===== config.mk =====
export PLATFORM = ihp-sg13g2
export DESIGN_NAME = instr_loader
export DESIGN_NICKNAME = d
export VERILOG_FILES = /design/src/rtl/instr_loader_pkg.sv /design/src/rtl/instr_loader_encoder.sv /design/src/rtl/instr_loader.sv
export SDC_FILE = /design/constraint.sdc
export NUM_CORES = 1
export LEC_CHECK = 0
export BUFFER_PORTS_ARGS = -buffer_cell sg13g2_buf_2
export CORE_MARGIN = 18
export CORE_UTILIZATION = 49
export CTS_CLUSTER_SIZE = 8
export DETAILED_ROUTE_END_ITERATION = 12
export PLACE_DENSITY = 0.9
export SLEW_MARGIN = 20
export SYNTH_ARGS = -nofsm -noshare
export SYNTH_HDL_FRONTEND = slang
export SYNTH_SLANG_ARGS = --single-unit

===== constraint.sdc =====
create_clock -name clk -period 1.9 [get_ports clk]
set_input_delay 0.57 -clock clk [delete_from_list [all_inputs] [get_ports clk]]
set_output_delay 0.57 -clock clk [all_outputs]
set_load 0.02 [all_outputs]

===== src/rtl/instr_loader_pkg.sv =====
// Shared types for the instruction loader: opcodes, operand fields, FSM states.
// Optional build macro INSTR_LOADER_CHECKSUM_EN is consumed by instr_loader.
package instr_loader_pkg;

  localparam int OP_W  = 6;
  localparam int REG_W = 5;

  typedef enum logic [OP_W-1:0] {
    OP_RTYPE = 6'h00,
    OP_J     = 6'h02,
    OP_BEQ   = 6'h04,
    OP_BNE   = 6'h05,
    OP_ADDI  = 6'h08,
    OP_LW    = 6'h23,
    OP_SW    = 6'h2B
  } opcode_type;

  typedef struct packed {
    logic [REG_W-1:0] rs;
    logic [REG_W-1:0] rt;
    logic [REG_W-1:0] rd;
    logic [REG_W-1:0] shamt;
    logic [5:0]       funct;
    logic [15:0]      imm;
    logic [25:0]      target;
  } instr_fields_t;

  typedef enum logic [1:0] {
    IDLE,
    LOAD,
    DONE
  } loader_state_t;

endpackage


===== src/rtl/instr_loader_encoder.sv =====
// Packs an opcode plus operand fields into a 32-bit MIPS word.
// legal is low for any opcode outside the supported set.
module instr_encoder
  import instr_loader_pkg::*;
(
  input  logic [OP_W-1:0] op,
  input  instr_fields_t   f,
  output logic [31:0]     word,
  output logic            legal
);

  logic is_r;
  logic is_j;
  logic is_i;

  assign is_r = (op == OP_RTYPE);
  assign is_j = (op == OP_J);
  assign is_i = (op == OP_LW)  || (op == OP_SW)  ||
                (op == OP_BEQ) || (op == OP_BNE) ||
                (op == OP_ADDI);

  // Select the R/I/J field layout for the opcode class.
  always_comb begin
    word  = '0;
    legal = 1'b0;
    unique case (1'b1)
      is_r: begin
        word  = {op, f.rs, f.rt, f.rd,
                 f.shamt, f.funct};
        legal = 1'b1;
      end
      is_j: begin
        word  = {op, f.target};
        legal = 1'b1;
      end
      is_i: begin
        word  = {op, f.rs, f.rt, f.imm};
        legal = 1'b1;
      end
      default: begin
        word  = '0;
        legal = 1'b0;
      end
    endcase
  end

endmodule


===== src/rtl/instr_loader.sv =====
// Streams field-level descriptors into sequential imem writes.
// Define INSTR_LOADER_CHECKSUM_EN to add a running XOR checksum output.
module instr_loader
  import instr_loader_pkg::*;
#(
  parameter int ADDR_W    = 8,
  parameter int BASE_ADDR = 0
) (
  input  logic              clk,
  input  logic              rst,
  input  logic              start,
  input  logic              in_valid,
  output logic              in_ready,
  input  logic [OP_W-1:0]   in_op,
  input  logic [REG_W-1:0]  in_rs,
  input  logic [REG_W-1:0]  in_rt,
  input  logic [REG_W-1:0]  in_rd,
  input  logic [REG_W-1:0]  in_shamt,
  input  logic [5:0]        in_funct,
  input  logic [15:0]       in_imm,
  input  logic [25:0]       in_target,
  input  logic              in_last,
  output logic              imem_we,
  output logic [ADDR_W-1:0] imem_addr,
  output logic [31:0]       imem_wdata,
  output logic              busy,
  output logic              done,
  output logic              overflow,
  output logic              err_illegal
`ifdef INSTR_LOADER_CHECKSUM_EN
  ,
  output logic [31:0]       checksum
`endif
);

  localparam logic [ADDR_W-1:0] BASE = ADDR_W'(BASE_ADDR);
  localparam logic [ADDR_W-1:0] TOP  = '1;

  loader_state_t     state;
  logic [ADDR_W-1:0] cnt;
  instr_fields_t     fields;
  logic [31:0]       word;
  logic              legal;
  logic              hs;
  logic              at_top;

  assign fields.rs     = in_rs;
  assign fields.rt     = in_rt;
  assign fields.rd     = in_rd;
  assign fields.shamt  = in_shamt;
  assign fields.funct  = in_funct;
  assign fields.imm    = in_imm;
  assign fields.target = in_target;

  instr_encoder u_enc (
    .op    (in_op),
    .f     (fields),
    .word  (word),
    .legal (legal)
  );

  assign in_ready = (state == LOAD) && !start;
  assign hs       = in_valid && in_ready;
  assign busy     = (state == LOAD);
  assign at_top   = (cnt == TOP);

  // Session FSM, address counter, write port and sticky flags.
  always_ff @(posedge clk or posedge rst) begin
    if (rst) begin
      state       <= IDLE;
      cnt         <= BASE;
      imem_we     <= 1'b0;
      imem_addr   <= BASE;
      imem_wdata  <= '0;
      done        <= 1'b0;
      overflow    <= 1'b0;
      err_illegal <= 1'b0;
    end else begin
      imem_we <= 1'b0;
      if (start) begin
        state       <= LOAD;
        cnt         <= BASE;
        done        <= 1'b0;
        overflow    <= 1'b0;
        err_illegal <= 1'b0;
      end else if (hs) begin
        if (legal) begin
          imem_we    <= 1'b1;
          imem_addr  <= cnt;
          imem_wdata <= word;
          // the last slot is a hard stop: no wrap
          if (!at_top) cnt <= cnt + 1'b1;
          if (in_last || at_top) begin
            state <= DONE;
            done  <= 1'b1;
          end
          if (at_top && !in_last)
            overflow <= 1'b1;
        end else begin
          err_illegal <= 1'b1;
          if (in_last) begin
            state <= DONE;
            done  <= 1'b1;
          end
        end
      end
    end
  end

`ifdef INSTR_LOADER_CHECKSUM_EN
  // XOR of every word written, updated with the write strobe.
  always_ff @(posedge clk or posedge rst) begin
    if (rst)
      checksum <= '0;
    else if (start)
      checksum <= '0;
    else if (hs && legal)
      checksum <= checksum ^ word;
  end
`endif

endmodule


==> flow_summary.json, run 1 <==
{
  "status": "completed",
  "drt_iter0_drc": 140,
  "min_period_ns": 1.54,
  "fp.dieArea_um2": 18000,
  "grt_overflow": 0,
  "ir_drop_v": 0.00550,
  "p_leak_uw": 0.238,
  "num_rows": 25,
  "synth.avg_cell_area_um2": 17.6,
  "yosys.area.top_type_share_pct": 53.8,
  "rsz0062_at_grt": "false",
  "seq_area_um2": 2550,
  "fmax_mhz": 649,
  "grt_pass1_vias": 2678,
  "fp.dieH_um": 134,
  "avgViaCountPerCell": 5.79,
  "cts_buffer_depth": 2,
  "cts.htree.levels": 3,
  "die_w_um": 134,
  "layout_commonest_cell": "buf_2",
  "drc": 0,
  "hp-class": "flip-flop to flip-flop",
  "final_max_slew_viol_count": 0,
  "crit_fanout": 8,
  "setup_violations": 0,
  "grt_pass1_wl_um": 17500,
  "crit_path_end_kind": "flip-flop",
  "ys_seq_elements": 52,
  "routed-via-count": 2467,
  "place.gp.congestion": 0.619,
  "port_buffers": 123,
  "ys_seq_area_share_pct": 53.8,
  "cts_buffers": 9,
  "worstPathRequired_ns": 2.01,
  "post_cts_resized": 0,
  "cts_tree": "built",
  "synth.distinct_cells": 29,
  "p_total_uw": 2740,
  "syn_nets": 349,
  "fin_crit_sh_pct": 81.1,
  "multi_input_area_um2": 1770,
  "final_layout_size_suffix_gt1_share_pct": 34.5,
  "fin_util_pct": 65.9,
  "fin_nets": 503,
  "drv.max_cap_violation_count": 0,
  "tap_cells": 0,
  "ios": 125,
  "nFillCells": 455,
  "arrival_ns": 1.65,
  "layout_common_cells": "128 x buf_2, 52 x dfrbpq_1, 32 x inv_1, 31 x buf_1",
  "fanout_violations": 0,
  "dp_hpwl_um": 9500,
  "synthCells": 270,
  "p_per_area_nw_per_um2": 449,
  "critPathKind": "primary input to flip-flop",
  "fin_hold_ws_ns": 0.290,
  "antenna_cells": 0,
  "tightest_slew_ns": 0.236,
  "synth_area_leaders": "dfrbpq_1 54%, a22oi_1 6.4%, a221oi_1 5.2%",
  "antenna_found_initial": 0,
  "clkTransAtPathRegs_ns": 0.05,
  "yosys_warnings": 1,
  "drtAntennaViolNets": 0,
  "cts_setup_buffers": 0,
  "avgRoutedWirePerCell_um": 26.9,
  "grt_max_degree": 9,
  "startpoint_type": "primary input",
  "yosys.area.top_type": "dfrbpq_1",
  "holdBufCountCts": 0,
  "cts_num_sinks": 52,
  "first_pass_iters": 4,
  "cts_root_buf": "buf_4",
  "totalWireLength_um": 11500,
  "tns_ns": 0,
  "core_um2": 9250,
  "syn_to_final_growth_pct": 28.6,
  "grtUsageTotal_pct": 8.74,
  "skew_ns": 0.00613,
  "max_slew_margin_pct": 90.6,
  "netlist_area_um2": 4740,
  "hold_viol": 0,
  "start_util_pct": 51.2,
  "clock_latency_ns": 0.23
}
[cell type report]
| type | instances | area share [%] |
|---|---|---|
| timing repair buffer | 162 | 23.9 |
| multi-input combinational | 169 | 29.0 |
| sequential | 52 | 41.8 |
| tie | 1 | 0.119 |
| clock buffer | 9 | 2.14 |
| clock inverter | 4 | 0.357 |
| inverter | 29 | 2.68 |
[where the power goes]
group / switching [uW] / internal [uW] / total [uW]
combinational: 301 / 223 / 524
clock: 233 / 181 / 414
sequential: 67.4 / 1730 / 1800
[worst paths after layout]
check                                           startpoint                    endpoint  slack [ns]  cells after the start
worst max register to register        state[1]$_DFFE_PP0P_   imem_wdata[1]$_DFFE_PP0P_        0.54                      7
worst min-delay path            imem_wdata[26]$_DFFE_PP0P_  imem_wdata[26]$_DFFE_PP0P_        0.29                      2
worst max-delay path                              in_op[0]   imem_wdata[1]$_DFFE_PP0P_        0.36                      8
max in group asynchronous                              rst    imem_addr[4]$_DFFE_PP0P_        0.85                      4
worst min register to register  imem_wdata[26]$_DFFE_PP0P_  imem_wdata[26]$_DFFE_PP0P_        0.29                      2
min in group asynchronous                              rst  imem_wdata[14]$_DFFE_PP0P_        0.69                      2
[metrics by stage]
step                      instance area, um^2  cells  setup slack, ns
after global placement                   5940    413            0.230
after detailed placement                 5940    413            0.154
final                                    6090    426            0.359
after CTS                                6090    426            0.403
after global routing                     6090    426            0.316
after floorplan                          4740    270            0.212
[Yosys cell counts]
cell	instances
buf_1	2
inv_1	28
and4_1	4
or4_1	1
nand2b_1	2
nand2b_2	1
a22oi_1	28
buf_8	4
nor3_1	5
buf_2	8
nor2b_2	1
o21ai_1	11
nand3_1	2
and2_1	5
buf_4	5
tielo	1
nor4_2	2
or3_1	1
nor2b_1	4
a21o_1	3
mux2_1	10
a21oi_1	16
nor2_1	24
a21oi_2	2
inv_4	1
nand3b_1	2
dfrbpq_1	52
nand2_1	28
a221oi_1	17
[worst max-delay path, stage by stage]
cell and delay (ns):
buf_2 0.08, and2_1 0.10, a22oi_1 0.13, a21o_1 0.21, buf_1 0.18, buf_1 0.18
buf_1 0.12, a22oi_1 0.08
[metal layers]
metal / vias up / global-route usage (%) / part of all wire [%] / wire length [um]
Metal1: 1303 / - / - / -
Metal5: - / 0 / 0 / 0
Metal2: 1111 / 21.4 / 53 / 6030
Metal3: 53 / 14.1 / 45 / 5190
Metal4: 0 / 0.315 / 2.1 / 236
[state kept, by name, indices dropped and copies added (netlist names)]
| signal | cells |
|---|---|
| imem_addr | 8 |
| imem_wdata | 31 |
| state | 2 |
| err_illegal | 1 |
| overflow | 1 |
| imem_we | 1 |
| cnt | 8 |
[cell families after synthesis]
| logic type | count (synthesis) | synth area share, % |
|---|---|---|
| and+or+nand+nor | 82 | 15.2 |
| AOI/OAI and AO/OA | 77 | 18.2 |
| DFF | 52 | 53.8 |
| buffers and inverters | 48 | 8.81 |
| muxes | 10 | 3.83 |
| other | 1 | 0.153 |
(Power assumes the default switching activity.)
==> run 2, diff against run 1 <==
ABC_AREA = 1   (was not set)
PLACE_DENSITY = 0.89   (was 0.9)
clock period = 1.49 ns   (was 1.9 ns; I/O delays follow)
==> run 2 against run 1 <==
Die area rose by 2.7%. Synthesized cell count grew 26%. Synthesized area rose by 3.7%. Flip-flop and latch count unchanged. Register-to-register slack worse by 0.29 ns. Sequential power up 20%. Routed wire length rose by 4.6%. Hold slack better by 0.0044 ns. Non-clock buffer count grew 5. Largest power group unchanged.
==> flow_summary.json, run 2 <==
{
  "seq_area_um2": 2550,
  "arrival_ns": 1.40,
  "fp.dieArea_um2": 18500,
  "fin_nets": 580,
  "start_util_pct": 50.1,
  "syn_nets": 418,
  "min_period_ns": 1.30,
  "rsz0062_at_grt": "false",
  "antenna_found_initial": 0,
  "yosys.area.top_type_share_pct": 51.8,
  "avgViaCountPerCell": 5.47,
  "startpoint_type": "primary input",
  "clock_latency_ns": 0.22,
  "antenna_cells": 0,
  "clkTransAtPathRegs_ns": 0.05,
  "p_leak_uw": 0.243,
  "critPathKind": "primary input to flip-flop",
  "crit_fanout": 8,
  "synth.avg_cell_area_um2": 14.5,
  "crit_slowest_cell": "nand3b_1",
  "cts_root_buf": "buf_4",
  "synth_flop_cell": "dfrbpq_1",
  "cts_num_sinks": 52,
  "path_buf_inv": 4,
  "cts.htree.levels": 3,
  "totalWireLength_um": 12000,
  "ys_seq_elements": 52,
  "grtUsageTotal_pct": 8.84,
  "nFillCells": 513,
  "grt_overflow": 0,
  "first_pass_iters": 4,
  "synth_area_leaders": "dfrbpq_1 52%, nand2_1 14%, a22oi_1 5.7%",
  "yosys_warnings": 1,
  "cts_tree": "built",
  "slowest_delay_ns": 0.16,
  "final_max_slew_viol_count": 0,
  "path_delay_family": "simple AND/OR/NAND/NOR gates",
  "port_buffers": 123,
  "tightest_slew_ns": 0.250,
  "r2r-start": "cnt[0]$_DFFE_PP0P_",
  "setup_violations": 0,
  "cts_setup_buffers": 0,
  "core_um2": 9810,
  "hold_viol": 0,
  "hp-class": "flip-flop to flip-flop",
  "final_layout_size_suffix_gt1_share_pct": 32.0,
  "startpoint": "in_op[2]",
  "drt_iter0_drc": 244,
  "cp_cell_sequence": "buf_2, inv_2, nand2_2, nand3b_1, nand3_1, nand2_1, buf_8, buf_1, nor2b_1, a22oi_1",
  "grt_max_degree": 9,
  "fp.dieH_um": 136,
  "drv.max_cap_violation_count": 0,
  "routed-via-count": 2751,
  "num_rows": 26,
  "worstPathRequired_ns": 1.59,
  "hp-start": "imem_addr[4]$_DFFE_PP0P_",
  "drc": 0,
  "status": "completed",
  "ir_drop_v": 0.00812,
  "crit_path_end_kind": "flip-flop",
  "layout_commonest_cell": "buf_2",
  "yosysMostFrequentCell": "nand2_1",
  "grt_pass1_vias": 2813,
  "largest_register_ffs": 31,
  "fanout_violations": 0,
  "synth.distinct_cells": 28,
  "reg_top3": "imem_wdata (31), cnt (8), imem_addr (8)",
  "avgRoutedWirePerCell_um": 23.8,
  "ys_seq_area_share_pct": 51.8,
  "fin_crit_sh_pct": 87.0,
  "layout_common_cells": "127 x buf_2, 96 x nand2_1, 52 x inv_1, 52 x dfrbpq_1, 28 x buf_1",
  "synthCells": 339,
  "dp_hpwl_um": 9970,
  "cts_buffers": 9,
  "max_slew_margin_pct": 90.0,
  "die_w_um": 136,
  "cts_buffer_depth": 2,
  "p_per_area_nw_per_um2": 493,
  "yosys.area.top_type": "dfrbpq_1",
  "place.gp.congestion": 0.541,
  "fin_hold_ws_ns": 0.294,
  "netlist_area_um2": 4920,
  "top_register": "imem_wdata",
  "multi_input_area_um2": 1910,
  "yosys-top-cells-count": "96 x nand2_1, 52 x dfrbpq_1, 49 x inv_1",
  "p_total_uw": 3200,
  "ios": 125,
  "tap_cells": 0,
  "fmax_mhz": 771,
  "skew_ns": 0.00353,
  "grt_pass1_wl_um": 18300,
  "post_cts_resized": 0,
  "holdBufCountCts": 0,
  "syn_to_final_growth_pct": 32.0,
  "drtAntennaViolNets": 0
}
-- run 2: final cells by class --
type                    count  area share (%)
clock buffers               9            2.01
clock inverters             4           0.336
inverters                  51            4.42
multi-input cells         219            29.4
flip-flops and latches     52            39.3
tie cells                   1           0.112
repair buffers            167            24.4
-- run 2: worst paths after layout --
path / endpoint / slack (ns) / cells past startpoint
worst max register to register: cnt[5]$_DFFE_PP0P_ / 0.25 / 10
worst max-delay path: imem_wdata[20]$_DFFE_PP0P_ / 0.19 / 10
min in group asynchronous: imem_addr[2]$_DFFE_PP0P_ / 0.46 / 2
worst min-delay path: imem_addr[4]$_DFFE_PP0P_ / 0.29 / 2
worst min register to register: imem_addr[4]$_DFFE_PP0P_ / 0.29 / 2
max in group asynchronous: imem_wdata[28]$_DFFE_PP0P_ / 0.67 / 4
-- run 2: logic make-up after synthesis --
kind of cell / after synthesis / share of synthesized area [%]
muxes: 3 / 1.11
xor gates and xnor gates: 1 / 0.295
buffers and inverters: 67 / 9.19
AOI/OAI and AO/OA: 60 / 12.1
DFF: 52 / 51.8
and+or+nand+nor: 155 / 25.3
other: 1 / 0.148
-- run 2: metrics by stage --
step	instances	setup TNS (ns)	utilization (%)	instance area (um^2)	setup slack, ns
after CTS	503	0	66.1	6490	0.206
after floorplan	339	0	-	4920	0.140
after detailed placement	490	-0.188	64.6	6330	-0.0411
after global placement	490	-0.0586	64.6	6330	-0.0144
final	503	0	66.1	6490	0.193
after global routing	503	0	66.1	6490	0.0948
-- run 2: power breakdown --
part	internal, uW	switching [uW]
sequential	2100	57.3
combinational	229	292
clock	231	290
-- run 2: metal layers --
| metal | global-route usage (%) | wire length, um |
|---|---|---|
| Metal5 | 0 | 24 |
| Metal4 | 0.664 | 530 |
| Metal3 | 12.6 | 4820 |
| Metal2 | 23.5 | 6610 |
-- run 2: tightest hold or removal path, stage by stage, from the launching register on --
cell and delay, ns:
dfrbpq_1 0.18, nand2_1 0.04, o21ai_1 0.04
==> run 3, diff against run 2 <==
CORE_ASPECT_RATIO = 1.2   (was not set)
==> run 3 against run 2 <==
Sequential share of layout area rose by 0.74 points. Hold slack improved by 0.0010 ns. Cell count fell by 0.80%. Non-clock buffer count fell by 4. Routed wire length barely moved. Power barely moved. Cell area fell by 1.8%. Sequential power barely moved. Combinational power barely moved. Critical path depth fell by 1. Core utilization rose by 0.20 points. Largest power group unchanged.
==> flow_summary.json, run 3 (same netlist as run 2, synthesis figures left out) <==
{
  "post-place-ws_ns": -0.0277,
  "tap_cells": 0,
  "grtUsagemetal3_pct": 12.9,
  "worstPathRequired_ns": 1.62,
  "ios": 125,
  "syn_to_final_growth_pct": 29.5,
  "metal2_usage_pct": 23.9,
  "hp-class": "flip-flop to flip-flop",
  "startpoint_type": "primary input",
  "p_total_uw": 3200,
  "grt_pass1_vias": 2660,
  "antenna_found_initial": 0,
  "worst_slack_ns": 0.216,
  "crit_path_end_kind": "flip-flop",
  "r2r-start": "cnt[0]$_DFFE_PP0P_",
  "port_buffers": 123,
  "tightest_slew_ns": 0.218,
  "tns_ns": 0,
  "cts_buffer_depth": 2,
  "fin_nets": 576,
  "num_rows": 28,
  "status": "completed",
  "core_um2": 9600,
  "min_period_ns": 1.27,
  "clkTransAtPathRegs_ns": 0.05,
  "cts_root_buf": "buf_4",
  "fanout_violations": 0,
  "reg_top3": "imem_wdata (31), cnt (8), imem_addr (8)",
  "ir_drop_v": 0.00651,
  "fmax_mhz": 785,
  "fin_hold_ws_ns": 0.295,
  "endpoint": "imem_wdata[8]$_DFFE_PP0P_",
  "arrival_ns": 1.40,
  "p_leak_uw": 0.245,
  "layout_common_cells": "137 x buf_2, 96 x nand2_1, 52 x inv_1, 52 x dfrbpq_1, 26 x a22oi_1",
  "drtAntennaViolNets": 0,
  "skew_ns": 0.00377,
  "grt_overflow": 0,
  "avgViaCountPerCell": 5.48,
  "grtUsageTotal_pct": 8.93,
  "setup_violations": 0,
  "startpoint": "in_op[2]",
  "clock_latency_ns": 0.24,
  "fp.dieArea_um2": 18600,
  "hold_viol": 0,
  "dp_hpwl_um": 10100,
  "drc": 0,
  "cts_buffers": 9,
  "cts_tree": "built",
  "reg2reg_to": "cnt[3]$_DFFE_PP0P_",
  "routed-via-count": 2735,
  "avgRoutedWirePerCell_um": 24.0,
  "totalWireLength_um": 12000,
  "cts_setup_buffers": 0,
  "grt_use_metal4_pct": 0,
  "grt_pass1_wl_um": 18000,
  "post_cts_resized": 0,
  "crit_fanout": 7,
  "top_register": "imem_wdata",
  "critPathKind": "primary input to flip-flop",
  "holdBufCountCts": 0,
  "final_max_slew_viol_count": 0,
  "place.gp.congestion": 0.631,
  "layout_commonest_cell": "buf_2",
  "fp.dieH_um": 146,
  "max_slew_margin_pct": 91.3,
  "cts_num_sinks": 52,
  "fin_crit_sh_pct": 85.5,
  "grt_max_degree": 9,
  "drv.max_cap_violation_count": 0,
  "final_layout_size_suffix_gt1_share_pct": 32.3,
  "busiest_layer": "Metal2",
  "largest_register_ffs": 31,
  "p_per_area_nw_per_um2": 503,
  "rrSetupSlack_ns": 0.26,
  "r2r_cells": 10,
  "cts.htree.levels": 3,
  "antenna_cells": 0,
  "first_pass_iters": 4,
  "drt_iter0_drc": 228,
  "die_w_um": 127,
  "start_util_pct": 51.2,
  "rsz0062_at_grt": "false"
}
-- run 3: critical path, cell delays in order --
cell,delay [ns]
buf_2,0.09
nor2_2,0.06
nand3_1,0.15
nor2_2,0.20
buf_1,0.19
a22oi_1,0.10
o21ai_1,0.06
nand2_1,0.07
nand2_1,0.04
-- run 3: final cells by class --
| type | count | area [um^2] |
|---|---|---|
| timing repair buffer | 163 | 1460 |
| sequential | 52 | 2550 |
| clock buffer | 9 | 131 |
| tie | 1 | 7.26 |
| multi-input combinational | 219 | 1910 |
| fill | 482 | 3240 |
| inverter | 51 | 287 |
| clock inverter | 4 | 21.8 |
-- run 3: metrics by stage --
step | utilization [%] | instances | instance area [um^2]
2_1_floorplan | - | 339 | 4920
5_1_grt | 66.3 | 499 | 6370
3_5_place_dp | 64.7 | 486 | 6210
6_report | 66.3 | 499 | 6370
3_3_place_gp | 64.7 | 486 | 6210
4_1_cts | 66.3 | 499 | 6370
-- run 3: worst min path at each step --
stage,start,end,slack [ns],cells after the start
after floorplan,cnt[2]$_DFFE_PP0P_,cnt[2]$_DFFE_PP0P_,0.29,2
after global placement,imem_wdata[8]$_DFFE_PP0P_,imem_wdata[8]$_DFFE_PP0P_,0.28,2
after detailed placement,imem_addr[7]$_DFFE_PP0P_,imem_addr[7]$_DFFE_PP0P_,0.28,2
after CTS,imem_addr[7]$_DFFE_PP0P_,imem_addr[7]$_DFFE_PP0P_,0.30,2
after global routing,imem_addr[7]$_DFFE_PP0P_,imem_addr[7]$_DFFE_PP0P_,0.31,2
final,imem_addr[6]$_DFFE_PP0P_,imem_addr[6]$_DFFE_PP0P_,0.30,2
-- run 3: power by group --
group          internal (uW)  switching (uW)
combinational            223             294
sequential              2100            57.5
clock                    231             297
total                   2550             649
-- run 3: layer usage --
metal	vias to the layer above	wire length (um)
Metal1	1444	-
Metal2	1219	6510
Metal3	72	5080
Metal4	0	391
Metal5	-	0
